The PDK used here is ASAP7 with modified .lib files: the timing, capacitance and power values were changed, while the .lef, .gds and wire RC files are unchanged. All results below are for the modified .lib, and differ from what the original PDK gives.

File: config.mk
export PLATFORM = asap7
export DESIGN_NAME = load_store_unit
export DESIGN_NICKNAME = d
export VERILOG_FILES = /design/src/rtl/lsu_pkg.sv /design/src/rtl/lsu_lane_align.sv /design/src/rtl/load_store_unit.sv
export SDC_FILE = /design/constraint.sdc
export NUM_CORES = 1
export LEC_CHECK = 0
export BUFFER_PORTS_ARGS = -buffer_cell BUFx2_ASAP7_75t_R
export CORE_MARGIN = 1.2
export CORE_UTILIZATION = 61
export CORNER = TC
export CTS_BUF_LIST = BUFx8_ASAP7_75t_R
export DETAILED_ROUTE_END_ITERATION = 10
export HOLD_SLACK_MARGIN = 12.0
export MAX_ROUTING_LAYER = M5
export PLACE_DENSITY = 0.92
export SLEW_MARGIN = 0
export SYNTH_ARGS = -nofsm -noshare
export SYNTH_HDL_FRONTEND = slang
export SYNTH_SLANG_ARGS = --single-unit
export TC_NLDM_LIB_FILES = /design/modified/asap7sc7p5t_AO_RVT_TT_nldm_211120.lib /design/modified/asap7sc7p5t_INVBUF_RVT_TT_nldm_220122.lib /design/modified/asap7sc7p5t_OA_RVT_TT_nldm_211120.lib /design/modified/asap7sc7p5t_SIMPLE_RVT_TT_nldm_211120.lib /design/modified/asap7sc7p5t_SEQ_RVT_TT_nldm_220123.lib
export TNS_END_PERCENT = 5
File: constraint.sdc
# times in ps, capacitances in fF
create_clock -name clk -period 417 [get_ports clk]
set_input_delay 83.4 -clock clk [delete_from_list [all_inputs] [get_ports clk]]
set_output_delay 83.4 -clock clk [all_outputs]
set_load 10 [all_outputs]
File: src/rtl/lsu_pkg.sv
// Shared definitions for the load/store unit: access-size codes, FSM state
// encoding and the default depth of the attached data memory.
package lsu_pkg;

  localparam int unsigned LSU_DEPTH = 201;

  localparam logic [1:0] SZ_BYTE = 2'b00;
  localparam logic [1:0] SZ_HALF = 2'b01;
  localparam logic [1:0] SZ_WORD = 2'b10;
  localparam logic [1:0] SZ_RSVD = 2'b11;

  typedef enum logic [1:0] {
    IDLE  = 2'b00,
    READ  = 2'b01,
    WRITE = 2'b10,
    RESP  = 2'b11
  } lsu_state_e;

endpackage

File: src/rtl/lsu_lane_align.sv
// Lane steering for the load/store unit: pulls a byte/half/word out of a
// memory word with sign or zero extension, and merges store data into the
// selected lane of a word for read-modify-write stores.
module lsu_lane_align
  import lsu_pkg::*;
(
  input  logic [31:0] word_i,
  input  logic [1:0]  size_i,
  input  logic [1:0]  off_i,
  input  logic        signed_i,
  input  logic [31:0] wdata_i,
  output logic [31:0] load_o,
  output logic [31:0] merged_o
);

  logic [7:0]  byte_sel;
  logic [15:0] half_sel;

  // Select the addressed lane, extend it for loads, splice it in for stores.
  always_comb begin
    byte_sel = word_i[{off_i, 3'b000} +: 8];
    half_sel = word_i[{off_i[1], 4'b0000} +: 16];
    load_o   = word_i;
    merged_o = wdata_i;
    case (size_i)
      SZ_BYTE: begin
        load_o   = signed_i ? {{24{byte_sel[7]}}, byte_sel} : {24'h0, byte_sel};
        merged_o = word_i;
        merged_o[{off_i, 3'b000} +: 8] = wdata_i[7:0];
      end
      SZ_HALF: begin
        load_o   = signed_i ? {{16{half_sel[15]}}, half_sel} : {16'h0, half_sel};
        merged_o = word_i;
        merged_o[{off_i[1], 4'b0000} +: 16] = wdata_i[15:0];
      end
      default: begin
        load_o   = word_i;
        merged_o = wdata_i;
      end
    endcase
  end

endmodule

File: src/rtl/load_store_unit.sv
// Load/store unit: initiator side of the word-addressed data memory port.
// Accepts one CPU request at a time, converts the byte address to a word
// index, performs sub-word loads with extension and sub-word stores as
// read-modify-write, and returns one response pulse per request.
// Optional build macro LSU_MISALIGN_TRAP_EN: when defined, misaligned
// half/word accesses are rejected with resp_err; otherwise the low address
// bits below the access size are ignored.
module load_store_unit
  import lsu_pkg::*;
#(
  parameter int unsigned DEPTH  = LSU_DEPTH,
  parameter int unsigned ADDR_W = 32
) (
  input  logic              clk,
  input  logic              rst_n,
  input  logic              req_valid,
  output logic              req_ready,
  input  logic              req_write,
  input  logic [1:0]        req_size,
  input  logic              req_signed,
  input  logic [ADDR_W-1:0] req_addr,
  input  logic [31:0]       req_wdata,
  output logic              resp_valid,
  output logic [31:0]       resp_rdata,
  output logic              resp_err,
  output logic              memRead,
  output logic              memWrite,
  output logic [ADDR_W-1:0] address,
  output logic [31:0]       dataIn,
  input  logic [31:0]       dataOut
);

  lsu_state_e        state_q;
  logic              resp_valid_q, resp_err_q, memRead_q, memWrite_q;
  logic [31:0]       resp_rdata_q, dataIn_q;
  logic [ADDR_W-1:0] address_q;
  logic              write_q, signed_q;
  logic [1:0]        size_q, off_q;
  logic [31:0]       wdata_q;

  logic [ADDR_W-1:0] word_idx;
  logic              acc_err;
  logic [1:0]        acc_off_d;
  logic [31:0]       load_val, merged_val;

  assign word_idx = req_addr >> 2;

`ifdef LSU_MISALIGN_TRAP_EN
  logic misalign;
  // Misaligned half/word accesses are trapped; the raw offset is kept.
  always_comb begin
    misalign  = ((req_size == SZ_HALF) && req_addr[0]) ||
                ((req_size == SZ_WORD) && (req_addr[1:0] != 2'b00));
    acc_err   = (req_size == SZ_RSVD) || (word_idx >= ADDR_W'(DEPTH)) || misalign;
    acc_off_d = req_addr[1:0];
  end
`else
  // Offset bits below the access size are dropped so the access is aligned.
  always_comb begin
    acc_err = (req_size == SZ_RSVD) || (word_idx >= ADDR_W'(DEPTH));
    case (req_size)
      SZ_HALF: acc_off_d = {req_addr[1], 1'b0};
      SZ_WORD: acc_off_d = 2'b00;
      default: acc_off_d = req_addr[1:0];
    endcase
  end
`endif

  lsu_lane_align u_align (
    .word_i   (dataOut),
    .size_i   (size_q),
    .off_i    (off_q),
    .signed_i (signed_q),
    .wdata_i  (wdata_q),
    .load_o   (load_val),
    .merged_o (merged_val)
  );

  // Request FSM with registered memory-port and response outputs.
  always_ff @(posedge clk or negedge rst_n) begin
    if (!rst_n) begin
      state_q      <= IDLE;
      resp_valid_q <= 1'b0;
      resp_err_q   <= 1'b0;
      resp_rdata_q <= 32'h0;
      memRead_q    <= 1'b0;
      memWrite_q   <= 1'b0;
      address_q    <= '0;
      dataIn_q     <= 32'h0;
      write_q      <= 1'b0;
      signed_q     <= 1'b0;
      size_q       <= SZ_BYTE;
      off_q        <= 2'b00;
      wdata_q      <= 32'h0;
    end else begin
      case (state_q)
        IDLE: begin
          if (req_valid) begin
            write_q  <= req_write;
            signed_q <= req_signed;
            size_q   <= req_size;
            off_q    <= acc_off_d;
            wdata_q  <= req_wdata;
            if (acc_err) begin
              state_q      <= RESP;
              resp_valid_q <= 1'b1;
              resp_err_q   <= 1'b1;
              resp_rdata_q <= 32'h0;
            end else if (req_write && (req_size == SZ_WORD)) begin
              state_q    <= WRITE;
              memWrite_q <= 1'b1;
              address_q  <= word_idx;
              dataIn_q   <= req_wdata;
            end else begin
              state_q   <= READ;
              memRead_q <= 1'b1;
              address_q <= word_idx;
            end
          end
        end
        READ: begin
          memRead_q <= 1'b0;
          if (write_q) begin
            state_q    <= WRITE;
            memWrite_q <= 1'b1;
            dataIn_q   <= merged_val;
          end else begin
            state_q      <= RESP;
            resp_valid_q <= 1'b1;
            resp_err_q   <= 1'b0;
            resp_rdata_q <= load_val;
          end
        end
        WRITE: begin
          memWrite_q   <= 1'b0;
          state_q      <= RESP;
          resp_valid_q <= 1'b1;
          resp_err_q   <= 1'b0;
          resp_rdata_q <= 32'h0;
        end
        default: begin
          state_q      <= IDLE;
          resp_valid_q <= 1'b0;
          resp_err_q   <= 1'b0;
          resp_rdata_q <= 32'h0;
        end
      endcase
    end
  end

  assign req_ready  = (state_q == IDLE);
  assign resp_valid = resp_valid_q;
  assign resp_err   = resp_err_q;
  assign resp_rdata = resp_rdata_q;
  assign memRead    = memRead_q;
  assign memWrite   = memWrite_q;
  assign address    = address_q;
  assign dataIn     = dataIn_q;

endmodule
File: asap7_excerpts/config.mk
# Excerpt of asap7/config.mk
# A value set with ?= is a default, which the design's own settings replace.
export DONT_USE_CELLS          = *x1p*_ASAP7* *xp*_ASAP7*
export DONT_USE_CELLS          += SDF* ICG*
export PLACE_DENSITY ?= 0.60
export MIN_ROUTING_LAYER       ?= M2
export MIN_CLK_ROUTING_LAYER   ?= M4
export MAX_ROUTING_LAYER       ?= M7
File: asap7_excerpts/tech.lef
# Excerpt of asap7/lef/asap7_tech_1x_201209.lef
LAYER M2
  TYPE ROUTING ;
  DIRECTION HORIZONTAL ;
  WIDTH 0.018 ;
  PITCH 0.045 0.036 ;
END M2
LAYER M3
  TYPE ROUTING ;
  DIRECTION VERTICAL ;
  PITCH 0.036 ;
  WIDTH 0.018 ;
END M3
LAYER M4
  TYPE ROUTING ;
  DIRECTION HORIZONTAL ;
  PITCH 0.048 ;
  WIDTH 0.024 ;
END M4
LAYER M5
  TYPE ROUTING ;
  DIRECTION VERTICAL ;
  PITCH 0.048 ;
  WIDTH 0.024 ;
END M5
LAYER M6
  TYPE ROUTING ;
  DIRECTION HORIZONTAL ;
  PITCH 0.064 ;
  WIDTH 0.032 ;
END M6
LAYER M7
  TYPE ROUTING ;
  DIRECTION VERTICAL ;
  PITCH 0.064 ;
  WIDTH 0.032 ;
  TYPE ROUTING ;
  DIRECTION VERTICAL ;
END M7
# Excerpt of asap7/lef/asap7sc7p5t_28_R_1x_220121a.lef
SITE asap7sc7p5t
  CLASS CORE ;
  SIZE 0.054 BY 0.270 ;
END asap7sc7p5t
File: asap7_excerpts/setRC.tcl
# Excerpt of asap7/setRC.tcl
# Resistance in kohm and capacitance in fF, per um of wire. Final timing uses extracted values instead.
set_layer_rc -layer M2 -resistance 4.62311E-02 -capacitance 1.84542E-01
set_layer_rc -layer M3 -resistance 3.63251E-02 -capacitance 1.53955E-01
set_layer_rc -layer M4 -resistance 2.03083E-02 -capacitance 1.89434E-01
set_layer_rc -layer M5 -resistance 1.93005E-02 -capacitance 1.71593E-01
set_layer_rc -layer M6 -resistance 1.18619E-02 -capacitance 1.76146E-01
set_layer_rc -layer M7 -resistance 1.25311E-02 -capacitance 1.47030E-01
set_wire_rc -signal -resistance 3.23151E-02 -capacitance 1.73323E-01
set_wire_rc -clock -resistance 5.13971E-02 -capacitance 1.44549E-01
File: asap7_excerpts/modified/cells.lib
/* Modified .lib (not the original ASAP7 values) */
/* An excerpt, not the whole library; the values are the modified ones that the flow read. It holds,
   for a selection of cell families, the type with the most instances after synthesis. It also
   covers part of the worst setup path after synthesis. Delay tables are given for some arcs of that
   path, cut to the rows and columns near its slews and loads. Of an arc's conditions, only those
   that set its delay on the path are kept. The other tables are samples, cut to their first index
   points. Units and nominal conditions, the same in each file, are given once. Everything else is
   left out. */
/* /design/modified/asap7sc7p5t_AO_RVT_TT_nldm_211120.lib (modified) */
library (asap7sc7p5t_AO_RVT_TT_nldm_211120) {
  delay_model : table_lookup;
  capacitive_load_unit (1,ff);
  leakage_power_unit : "1pW";
  time_unit : "1ps";
  voltage_unit : "1V";
  input_threshold_pct_fall : 50;
  input_threshold_pct_rise : 50;
  nom_voltage : 0.7;
  output_threshold_pct_fall : 50;
  output_threshold_pct_rise : 50;
  slew_lower_threshold_pct_fall : 10;
  slew_lower_threshold_pct_rise : 10;
  slew_upper_threshold_pct_fall : 90;
  slew_upper_threshold_pct_rise : 90;
  lu_table_template (delay_template_7x7_x1) {
    variable_1 : input_net_transition;
    variable_2 : total_output_net_capacitance;
  }
  power_lut_template (power_template_7x7_x1) {
    variable_1 : input_transition_time;
    variable_2 : total_output_net_capacitance;
  }
  cell (AO21x1_ASAP7_75t_R) {
    area : 0.08748;
    leakage_power () {
      value : 92.2131;
    }
    pin (Y) {
      direction : output;
      function : "(A1 * A2) + (B)";
      timing () {
        related_pin : "A1";
        timing_sense : positive_unate;
        timing_type : combinational;
        cell_rise (delay_template_7x7_x1) {
          index_1 ("5, 10, 20");
          index_2 ("0.72, 1.44");
          values ( \
            "13.9677, 16.7091", \
            "14.8958, 17.6359", \
            "16.6006, 19.3436" \
          );
        }
      }
      internal_power () {
        related_pin : "B";
        when : "(!A1 * !A2)";
        rise_power (power_template_7x7_x1) {
          index_1 ("5, 10");
          index_2 ("0.72, 1.44");
          values ( \
            "0.082879, 0.0862033", \
            "0.0794678, 0.0826043" \
          );
        }
      }
    }
    pin (A1) {
      direction : input;
      capacitance : 0.66167;
    }
    pin (A2) {
      direction : input;
      capacitance : 0.678324;
    }
    pin (B) {
      direction : input;
      capacitance : 0.679177;
    }
  }
}
/* /design/modified/asap7sc7p5t_INVBUF_RVT_TT_nldm_220122.lib (modified) */
library (asap7sc7p5t_INVBUF_RVT_TT_nldm_211120) {
  lu_table_template (delay_template_7x7_x1) {
    variable_1 : input_net_transition;
    variable_2 : total_output_net_capacitance;
  }
  cell (BUFx2_ASAP7_75t_R) {
    area : 0.0729;
    leakage_power () {
      value : 105.048;
    }
    pin (Y) {
      direction : output;
      function : "A";
    }
    pin (A) {
      direction : input;
      capacitance : 0.550307;
    }
  }
  cell (BUFx6f_ASAP7_75t_R) {
    area : 0.1458;
    pin (Y) {
      direction : output;
      function : "A";
      timing () {
        related_pin : "A";
        timing_sense : positive_unate;
        timing_type : combinational;
        cell_fall (delay_template_7x7_x1) {
          index_1 ("5, 10, 20");
          index_2 ("5.76, 11.52, 23.04, 46.08");
          values ( \
            "16.1128, 19.459, 25.432, 36.8489", \
            "17.7432, 21.0962, 27.0783, 38.4921", \
            "20.8962, 24.2496, 30.2175, 41.6144" \
          );
        }
      }
    }
    pin (A) {
      direction : input;
      capacitance : 1.23896;
    }
  }
  cell (INVx1_ASAP7_75t_R) {
    area : 0.04374;
    leakage_power () {
      value : 31.7185;
    }
    pin (Y) {
      direction : output;
      function : "!A";
      timing () {
        related_pin : "A";
        timing_sense : negative_unate;
        timing_type : combinational;
        cell_rise (delay_template_7x7_x1) {
          index_1 ("5, 10, 20");
          index_2 ("0.72, 1.44");
          values ( \
            "5.80201, 8.26665", \
            "7.30746, 9.75736", \
            "9.73829, 12.8256" \
          );
        }
      }
    }
    pin (A) {
      direction : input;
      capacitance : 0.626127;
    }
  }
}
/* /design/modified/asap7sc7p5t_OA_RVT_TT_nldm_211120.lib (modified) */
library (asap7sc7p5t_OA_RVT_TT_nldm_211120) {
  lu_table_template (delay_template_7x7_x1) {
    variable_1 : input_net_transition;
    variable_2 : total_output_net_capacitance;
  }
  cell (OA21x2_ASAP7_75t_R) {
    area : 0.10206;
    leakage_power () {
      value : 177.822;
    }
    pin (Y) {
      direction : output;
      function : "(A1 * B) + (A2 * B)";
      timing () {
        related_pin : "A2";
        timing_sense : positive_unate;
        timing_type : combinational;
        cell_fall (delay_template_7x7_x1) {
          index_1 ("20, 40");
          index_2 ("1.44, 2.88");
          values ( \
            "24.3065, 27.2849", \
            "29.4825, 32.4781" \
          );
        }
      }
    }
    pin (A1) {
      direction : input;
      capacitance : 0.621246;
    }
    pin (A2) {
      direction : input;
      capacitance : 0.655078;
    }
    pin (B) {
      direction : input;
      capacitance : 0.641372;
    }
  }
  cell (OAI22x1_ASAP7_75t_R) {
    area : 0.1458;
    pin (Y) {
      direction : output;
      function : "(!A1 * !A2) + (!B1 * !B2)";
      timing () {
        related_pin : "A2";
        timing_sense : negative_unate;
        timing_type : combinational;
        when : "(!A1 * B1 * !B2)";
        cell_rise (delay_template_7x7_x1) {
          index_1 ("10, 20, 40");
          index_2 ("0.72, 1.44, 2.88");
          values ( \
            "10.037, 12.6395, 17.6649", \
            "12.6282, 15.3394, 20.3399", \
            "16.2025, 19.8856, 25.9657" \
          );
        }
      }
    }
    pin (A1) {
      direction : input;
      capacitance : 1.1987;
    }
    pin (A2) {
      direction : input;
      capacitance : 1.35318;
    }
    pin (B1) {
      direction : input;
      capacitance : 1.0962;
    }
    pin (B2) {
      direction : input;
      capacitance : 1.2564;
    }
  }
}
/* /design/modified/asap7sc7p5t_SIMPLE_RVT_TT_nldm_211120.lib (modified) */
library (asap7sc7p5t_SIMPLE_RVT_TT_nldm_211120) {
  lu_table_template (delay_template_7x7_x1) {
    variable_1 : input_net_transition;
    variable_2 : total_output_net_capacitance;
  }
  power_lut_template (power_template_7x7_x1) {
    variable_1 : input_transition_time;
    variable_2 : total_output_net_capacitance;
  }
  cell (AND2x2_ASAP7_75t_R) {
    area : 0.08748;
    leakage_power () {
      value : 86.8759;
    }
    pin (Y) {
      direction : output;
      function : "(A * B)";
      timing () {
        related_pin : "A";
        timing_sense : positive_unate;
        timing_type : combinational;
        cell_rise (delay_template_7x7_x1) {
          index_1 ("5, 10");
          index_2 ("1.44, 2.88, 5.76");
          values ( \
            "11.9692, 14.1763, 18.0109", \
            "12.7153, 14.9157, 18.7651" \
          );
        }
      }
    }
    pin (A) {
      direction : input;
      capacitance : 0.691156;
    }
    pin (B) {
      direction : input;
      capacitance : 0.75264;
    }
  }
  cell (NAND2x1_ASAP7_75t_R) {
    area : 0.08748;
    leakage_power () {
      value : 54.7413;
    }
    pin (Y) {
      direction : output;
      function : "(!A) + (!B)";
      timing () {
        related_pin : "A";
        timing_sense : negative_unate;
        timing_type : combinational;
        cell_rise (delay_template_7x7_x1) {
          index_1 ("5, 10, 20");
          index_2 ("0.72, 1.44");
          values ( \
            "9.6507, 12.4074", \
            "11.246, 14.0932", \
            "14.6482, 17.4417" \
          );
        }
      }
    }
    pin (A) {
      direction : input;
      capacitance : 1.0595;
    }
    pin (B) {
      direction : input;
      capacitance : 1.05965;
    }
  }
  cell (NOR2x1_ASAP7_75t_R) {
    area : 0.08748;
    leakage_power () {
      value : 53.3408;
    }
    pin (Y) {
      direction : output;
      function : "(!A * !B)";
      timing () {
        related_pin : "A";
        timing_sense : negative_unate;
        timing_type : combinational;
        cell_rise (delay_template_7x7_x1) {
          index_1 ("5, 10, 20");
          index_2 ("0.72, 1.44, 2.88");
          values ( \
            "6.7422, 8.78036, 12.7955", \
            "7.83449, 9.88874, 13.9248", \
            "9.56874, 11.8546, 15.9123" \
          );
        }
      }
      internal_power () {
        related_pin : "B";
        rise_power (power_template_7x7_x1) {
          index_1 ("5, 10");
          index_2 ("0.72, 1.44");
          values ( \
            "0.164218, 0.167437", \
            "0.159012, 0.163964" \
          );
        }
      }
    }
    pin (A) {
      direction : input;
      capacitance : 1.06144;
    }
    pin (B) {
      direction : input;
      capacitance : 1.07821;
    }
  }
  cell (OR4x1_ASAP7_75t_R) {
    area : 0.10206;
    leakage_power () {
      value : 70.1733;
    }
    pin (Y) {
      direction : output;
      function : "(A) + (B) + (C) + (D)";
      timing () {
        related_pin : "D";
        timing_sense : positive_unate;
        timing_type : combinational;
        cell_fall (delay_template_7x7_x1) {
          index_1 ("5, 10");
          index_2 ("0.72, 1.44");
          values ( \
            "27.1388, 30.1512", \
            "27.8866, 30.8897" \
          );
        }
      }
    }
    pin (A) {
      direction : input;
      capacitance : 0.882339;
    }
    pin (B) {
      direction : input;
      capacitance : 0.816745;
    }
    pin (C) {
      direction : input;
      capacitance : 0.81071;
    }
    pin (D) {
      direction : input;
      capacitance : 0.839503;
    }
  }
  cell (OR4x2_ASAP7_75t_R) {
    area : 0.11664;
    pin (Y) {
      direction : output;
      function : "(A) + (B) + (C) + (D)";
      timing () {
        related_pin : "B";
        timing_sense : positive_unate;
        timing_type : combinational;
        cell_fall (delay_template_7x7_x1) {
          index_1 ("10, 20");
          index_2 ("5.76, 11.52, 23.04");
          values ( \
            "41.6431, 50.5295, 65.8292", \
            "43.2452, 52.1317, 67.4309" \
          );
        }
      }
    }
    pin (A) {
      direction : input;
      capacitance : 0.879493;
    }
    pin (B) {
      direction : input;
      capacitance : 0.816334;
    }
    pin (C) {
      direction : input;
      capacitance : 0.81152;
    }
    pin (D) {
      direction : input;
      capacitance : 0.837292;
    }
  }
  cell (OR5x1_ASAP7_75t_R) {
    area : 0.11664;
    pin (Y) {
      direction : output;
      function : "(A) + (B) + (C) + (D) + (E)";
      timing () {
        related_pin : "E";
        timing_sense : positive_unate;
        timing_type : combinational;
        cell_fall (delay_template_7x7_x1) {
          index_1 ("5, 10, 20, 40");
          index_2 ("0.72, 1.44, 2.88");
          values ( \
            "33.6169, 36.9895, 42.3501", \
            "34.4323, 37.7777, 43.1693", \
            "35.827, 39.1763, 44.5634", \
            "38.2176, 41.577, 46.9566" \
          );
        }
      }
    }
    pin (A) {
      direction : input;
      capacitance : 0.764658;
    }
    pin (B) {
      direction : input;
      capacitance : 0.695107;
    }
    pin (C) {
      direction : input;
      capacitance : 0.692649;
    }
    pin (D) {
      direction : input;
      capacitance : 0.693581;
    }
    pin (E) {
      direction : input;
      capacitance : 0.748797;
    }
  }
  cell (TIEHIx1_ASAP7_75t_R) {
    area : 0.04374;
    leakage_power () {
      value : 0.499795;
    }
    pin (H) {
      direction : output;
      function : "1";
    }
  }
}
/* /design/modified/asap7sc7p5t_SEQ_RVT_TT_nldm_220123.lib (modified) */
library (asap7sc7p5t_SEQ_RVT_TT_nldm_220123) {
  lu_table_template (delay_template_7x7) {
    variable_1 : input_net_transition;
    variable_2 : total_output_net_capacitance;
  }
  power_lut_template (passive_power_template_7x1) {
    variable_1 : input_transition_time;
  }
  cell (DFFASRHQNx1_ASAP7_75t_R) {
    area : 0.37908;
    leakage_power () {
      value : 302.983;
    }
    pin (QN) {
      direction : output;
      function : "IQN";
      timing () {
        related_pin : "CLK";
        timing_sense : non_unate;
        timing_type : rising_edge;
        cell_rise (delay_template_7x7) {
          index_1 ("5, 10");
          index_2 ("0.72, 1.44");
          values ( \
            "30.2587, 33.3188", \
            "31.2763, 34.3354" \
          );
        }
      }
    }
    pin (CLK) {
      direction : input;
      capacitance : 0.601769;
      internal_power () {
        when : "(!D * !RESETN * !SETN * !QN)";
        rise_power (passive_power_template_7x1) {
          index_1 ("5, 10, 20");
          values ( \
            "0.19492, 0.192799, 0.189236" \
          );
        }
      }
    }
    pin (D) {
      direction : input;
      capacitance : 0.730183;
    }
    pin (RESETN) {
      direction : input;
      capacitance : 0.961727;
    }
    pin (SETN) {
      direction : input;
      capacitance : 1.40329;
    }
    ff (IQN,IQNN) {
      clear : "!SETN";
      clocked_on : "CLK";
      next_state : "!D";
      preset : "!RESETN";
    }
  }
}
The following results are with the modified .lib, not the original.
* After elaboration in Yosys (flattened, before gate mapping)
Index checks and enable logic that the tools add are counted.
** Cells by class
- Add/sub/neg operators :: 2
- $mul :: 0
- Div/mod/pow operators :: 0
- Order comparisons :: 1
- Eq/ne operators :: 13
- Shift operators :: 6
- Mux-type cells :: 36
- Bitwise logic cells :: 1
- Reduce and logical (&&, ||, !) cells :: 12
** Operators with widths (number)
- 2-to-1 mux 32 bit :: 9
- one-hot mux 32 bit (2 select lines) :: 4
- bitwise mux 32 bit :: 2
- variable shift 16 x 7 -> 32 bit (first input constant) :: 1
- variable shift 8 x 7 -> 32 bit (first input constant) :: 1
- variable part select 16 x 7 -> 32 bit :: 1
- variable part select 32 x 6 -> 16 bit :: 1
- variable part select 32 x 6 -> 8 bit :: 1
- variable part select 8 x 7 -> 32 bit :: 1
- greater-or-equal comparator 30 x 8 -> 1 bit (second input constant) :: 1
- negation 5 -> 7 bit :: 2
- 2-to-1 mux 1 bit :: 12
- inequality test 2 bit (second input constant) :: 5
- AND reduction 5 bit :: 2
- == test 2 x 1 -> 1 bit (second input constant) :: 3
- == test 2 bit (second input constant) :: 3
- 2-to-1 mux 2 bit :: 3
- one-hot mux 1 bit (3 select lines) :: 2
- one-hot mux 2 bit (3 select lines) :: 1
- AND reduction 3 bit :: 2
- logical NOT 2 bit :: 2
- inequality test 2 x 1 -> 1 bit (second input constant) :: 2
- one-hot mux 1 bit (2 select lines) :: 2
- one-hot mux 2 bit (2 select lines) :: 1
- 7 further kinds :: 7
** Storage, ports and cells
- Flip-flop bits (word level) :: 138
- Latch bits :: 0
- Bits in writable memories :: 0
- Bits in read-only memories :: 0
- Input bits :: 103
- Output and inout port bits :: 101
- Word-level logic and storage cells :: 84
- Memories :: 0

* Logic depth before layout (Yosys ltp)
- Word-level depth :: 6
- Gate-level depth with buffers :: 9
- Mapped depth without buffers :: 6

* Hierarchy
From an unflattened synthesis, not the netlist that was laid out.
** Unflattened totals
- Cells, all modules :: 861
- Area total of the unflattened synthesis :: 116.071 sq um
** By module, submodules not included
- load_store_unit :: times used 1, cells an instance 660, area each 95.251 sq um, sequential area each 52.313 sq um
- lsu_lane_align :: times used 1, cells an instance 201, area each 20.820 sq um, sequential area each 0.000 sq um

* Worst setup path before layout
OpenSTA, ideal clock, no wires.
- Path kind :: input-to-reg
- Start :: input req_addr[26]
- End :: register resp_rdata_q[22], in the netlist resp_rdata[22]
- Setup time :: 16.3 ps
- Data arrival time :: 268.0 ps
- Required time :: 400.7 ps
- Path slack :: 132.7 ps
- Stages :: 7
- Buffers on the path :: 2
- Path through :: OR4x1 > OR5x1 > OR4x2 > OA21x2 > BUFx6f > BUFx6f > OAI22x1
** Between the ends
- Longest elaborated chain between the ends :: 4
** Ends and longest elaborated chain
- from (decl) :: line load_store_unit.sv:21 : input logic [ADDR_W-1:0] req_addr,
- greater-or-equal comparator 30 x 8 -> 1 bit :: line load_store_unit.sv:60 : acc_err = (req_size == SZ_RSVD) || (word_idx >= ADDR_W'(DEPTH));
- logical OR 1 bit :: line load_store_unit.sv:60
- inequality test 2 x 1 -> 1 bit (no line)
- AND reduction 3 bit (no line)
- to (signal assigned) :: line load_store_unit.sv:131 : resp_rdata_q <= load_val;
- to (decl) :: line load_store_unit.sv:35 : logic [31:0] resp_rdata_q, dataIn_q;
No other way between the ends.
A chain may end at the register's enable or synchronous reset.

* Worst setup path in the final report
- Start :: register state_q[1]
- End :: output req_ready
** Between the ends
- Longest elaborated chain between the ends :: 1
** Ends and longest elaborated chain
- from (decl) :: line load_store_unit.sv:33 : lsu_state_e state_q;
- from (signal assigned) :: line load_store_unit.sv:82 : state_q <= IDLE;
- from (signal assigned) :: line load_store_unit.sv:105 : state_q <= RESP;
- from (signal assigned) :: line load_store_unit.sv:110 : state_q <= WRITE;
- logical NOT 2 bit :: line load_store_unit.sv:151 : assign req_ready = (state_q == IDLE);
- to (decl) :: line load_store_unit.sv:17 : output logic req_ready,
No other way between the ends.

* Cells and area after synthesis, for the excerpt's cell types
** Instances and area
- INVx1 :: number 155, area 6.780 sq um
- AO21x1 :: number 143, area 12.510 sq um
- DFFASRHQNx1 :: number 138, area 52.313 sq um
- NOR2x1 :: number 94, area 8.223 sq um
- AND2x2 :: number 62, area 5.424 sq um
- BUFx2 :: number 47, area 3.426 sq um
- OA21x2 :: number 42, area 4.287 sq um
- NAND2x1 :: number 18, area 1.575 sq um
- OAI22x1 :: number 16, area 2.333 sq um
- OR4x1 :: number 7, area 0.714 sq um
- BUFx6f :: number 4, area 0.583 sq um
- OR5x1 :: number 3, area 0.350 sq um
- OR4x2 :: number 1, area 0.117 sq um
- TIEHIx1 :: number 1, area 0.044 sq um
- other types (18) :: number 137, area 17.350 sq um
- total :: number 868, area 116.028 sq um

* Worst setup path after synthesis, arc by arc
OpenSTA, ideal clock, no wires.
** Start of the path
- Path kind :: input-to-reg
- Input arrival :: 83.4 ps
** Arcs
- OR4x1 :: pins D to Y, transitions fall to fall, slew at the input 0.0 ps, fanout 1, load 0.75 fF, arc delay 26.5 ps, arrival at the output 109.9 ps
- OR5x1 :: pins E to Y, transitions fall to fall, slew at the input 10.5 ps, fanout 1, load 0.82 fF, arc delay 35.0 ps, arrival at the output 144.9 ps
- OR4x2 :: pins B to Y, transitions fall to fall, slew at the input 12.5 ps, fanout 8, load 6.40 fF, arc delay 43.0 ps, arrival at the output 187.9 ps
- OA21x2 :: pins A2 to Y, transitions fall to fall, slew at the input 25.7 ps, fanout 1, load 1.24 fF, arc delay 25.4 ps, arrival at the output 213.3 ps
- BUFx6f :: pins A to Y, transitions fall to fall, slew at the input 9.4 ps, fanout 6, load 9.29 fF, arc delay 19.6 ps, arrival at the output 232.9 ps
- BUFx6f :: pins A to Y, transitions fall to fall, slew at the input 13.5 ps, fanout 10, load 13.23 fF, arc delay 23.1 ps, arrival at the output 256.0 ps
- OAI22x1 :: pins A2 to Y, transitions fall to rise, slew at the input 17.5 ps, fanout 1, load 0.73 fF, arc delay 12.0 ps, arrival at the output 268.0 ps
** End of the path
- Data arrival time :: 268.0 ps
- Required time :: 400.7 ps
- Path slack :: 132.7 ps

The following results are with the modified .lib, not the original.
==> results.json <==
{
  "die_width_microns": 16.2,
  "vias_per_cell": 7.19,
  "r2r_slack_ps": 103,
  "peakVddDrop_uv": 4940,
  "seq_area_frac_synth_pct": 45.1,
  "hold_buffers": 0,
  "ys_types": 32,
  "fin_nets": 1280,
  "firstDrtPassIters": 4,
  "synth-main-ff-cell": "DFFASRHQNx1",
  "cts_setup_buffers": 0,
  "rsz0062_at_grt": "false",
  "crit_chain": "NAND2x1 -> INVx2 -> BUFx2",
  "ant_nets": 0,
  "drive_above_1_share_pct": 34.4,
  "rows": 50,
  "drc": 0,
  "cts.htree.levels": 4,
  "drt-wirelength-per-cell_microns": 2.19,
  "num_vias": 9279,
  "die_area_sq_um": 262,
  "grt_pass1_wl_microns": 4350,
  "fin_crit_ps": 324,
  "netlist_area_sq_um": 116,
  "async_flop_share_pct": 100,
  "synth_fa_ha_area_share_pct": 0,
  "hpwl_microns": 2130,
  "max_slew.worst_pin.slew_ps": 206,
  "slew_violations": 0,
  "gp_congestion": 0.686,
  "hold_start": "address[25]",
  "path_clk_slew_ps": 19,
  "hold_depth": 1,
  "syn_inst": 868,
  "worstSetupPathType": "reg2out",
  "leakage_uw": 0.0825,
  "tritoncts": "done",
  "power_density_mw_per_mm2": 14500,
  "whs_ps": 35.0,
  "synth_seq_cells": 138,
  "dpl-instance-area_sq_um": 136,
  "synth_compound_area_share_pct": 27.9,
  "r2r_start": "size_q[1]",
  "crit_arrival_ps": 241,
  "hold_viol": 0,
  "grt_start_max_net_pins": 63,
  "cts-root-buf": "BUFx8",
  "portBuffers": 201,
  "io-pin-count": 204,
  "layout_common_cells": "BUFx2 (200), INVx1 (155), AO21x1 (143)",
  "slowest_stage": "DFFASRHQNx1",
  "critPathLaunchType": "flip-flop",
  "core-area_sq_um": 185,
  "overflow": 0,
  "die_height_microns": 16.2,
  "max_freq_ghz": 3.08,
  "hold_end": "address[25]",
  "n_antenna_cell": 0,
  "setup_tns_ps": 0,
  "wirelength_microns": 2830,
  "critPathRequiredTime_ps": 334,
  "insertion_delay_ps": 60,
  "initial_core_util_pct": 62.7,
  "ys_warn_count": 1,
  "cts_resized": 0,
  "synth_xor_area_share_pct": 0,
  "status": "complete, no violations",
  "critPathCaptureType": "output port",
  "grt_pass1_vias": 8383,
  "cts_buffer_depth": 2,
  "finalCritPeriodShare_pct": 77.8,
  "synth_comb_area_leader": "compound AO/OA/AOI/OAI gates",
  "final_common_cell": "BUFx2",
  "track_usage_pct": 17.0,
  "setup_viol": 0,
  "numCtsBuffers": 17,
  "drt_iter0_drc": 314,
  "stdcell_area_sq_um": 141,
  "cp_max_fo": 23,
  "layoutNonFillerInstCount": 1290,
  "clock_skew_ps": 6.08,
  "slew_headroom_pct": 35.6,
  "area_growth_pct": 22.0,
  "clock-sinks": 138,
  "r2r-end": "dataIn[13]",
  "yosys.area_share.simple_pct": 16.2,
  "reg2reg_depth": 5,
  "syn_area_per_cell_sq_um": 0.134,
  "slowest_delay_ps": 78,
  "dp_cells": 1258,
  "maxCapViolations": 0,
  "min_path_type": "reg2reg"
}
==> flip-flops by register name (all words and copies together), names as in the netlist <==
register and cells:
wdata_q 32, dataIn 32, resp_err 1, size_q 2, memWrite 1, write_q 1, off_q 2, address 30
signed_q 1, state_q 2, resp_valid 1, resp_rdata 32, memRead 1
==> metal layers <==
layer / part of all wire [%] / global-route usage (%) / vias to the layer above / routed length (microns)
M1: - / - / 3369 / -
M2: 32 / 29.4 / 4833 / 892
M3: 48 / 25.5 / 910 / 1350
M4: 15 / 4.26 / 167 / 414
M5: 6.1 / 5.20 / 0 / 171
M6: 0 / - / 0 / 0
M7: 0 / - / - / 0
==> worst max-delay path, delay by kind of cell, from the launching register on <==
family                 cells  cell delay [ps]
AND/OR/NAND/NOR            1               49
buffers and inverters      2               51
flip-flops                 1               78
==> cell usage after synthesis (15+ instances only) <==
library cell / number / area [sq um]
AO21x1: 143 / 12.5
BUFx2: 47 / 3.43
AO221x1: 15 / 2.19
AND2x2: 62 / 5.42
DFFASRHQNx1: 138 / 52.3
INVx1: 155 / 6.78
NAND2x1: 18 / 1.57
OA21x2: 42 / 4.29
AND3x1: 20 / 1.75
OAI22x1: 16 / 2.33
AO222x2: 21 / 3.67
NOR2x1: 94 / 8.22
==> area by class of cell <==
class                   count  area (sq um)
clock buffers              17          2.97
clock inverters            15          2.87
fillers                   850          43.7
inverters                 157          6.90
multi-input cells         508          51.1
flip-flops and latches    138          52.3
well taps                 100          2.92
tie cells                 140          6.12
repair buffers            215          16.3
==> logic make-up (layout without fill, tap and decap cells) <==
family / count (synthesis) / in the layout
buffers and inverters: 220 / 404
and+or+nand+nor: 212 / 212
DFF: 138 / 138
other: 2 / 140
AOI/OAI and AO/OA: 296 / 296
==> stage by stage <==
| stage | util (%) | setup WS (ps) | total power, uW |
|---|---|---|---|
| global route | 76.4 | 85.7 | 2110 |
| floorplan | - | 133 | 1560 |
| global placement | 73.3 | 89.6 | 1710 |
| CTS | 76.4 | 95.8 | 2040 |
| detailed placement | 73.3 | 85.8 | 1720 |
| finish | 76.4 | 92.6 | 2050 |
==> worst max path at each step <==
stage | slack (ps) | depth (start not counted) | end | start
CTS | 96 | 3 | req_ready | state_q[1]
floorplan | 133 | 7 | resp_rdata[22] | req_addr[26]
global placement | 90 | 8 | resp_rdata[14] | req_addr[26]
finish | 93 | 3 | req_ready | state_q[1]
global route | 86 | 3 | req_ready | state_q[1]
detailed placement | 86 | 8 | resp_rdata[6] | req_addr[26]
==> report_power, final <==
part	switching, uW	internal, uW	total (uW)	leakage [uW]
combinational	857	353	1210	0.0529
sequential	126	392	518	0.0251
clock	210	117	327	0.00449
Note: power is estimated with default switching activity, not from simulation.
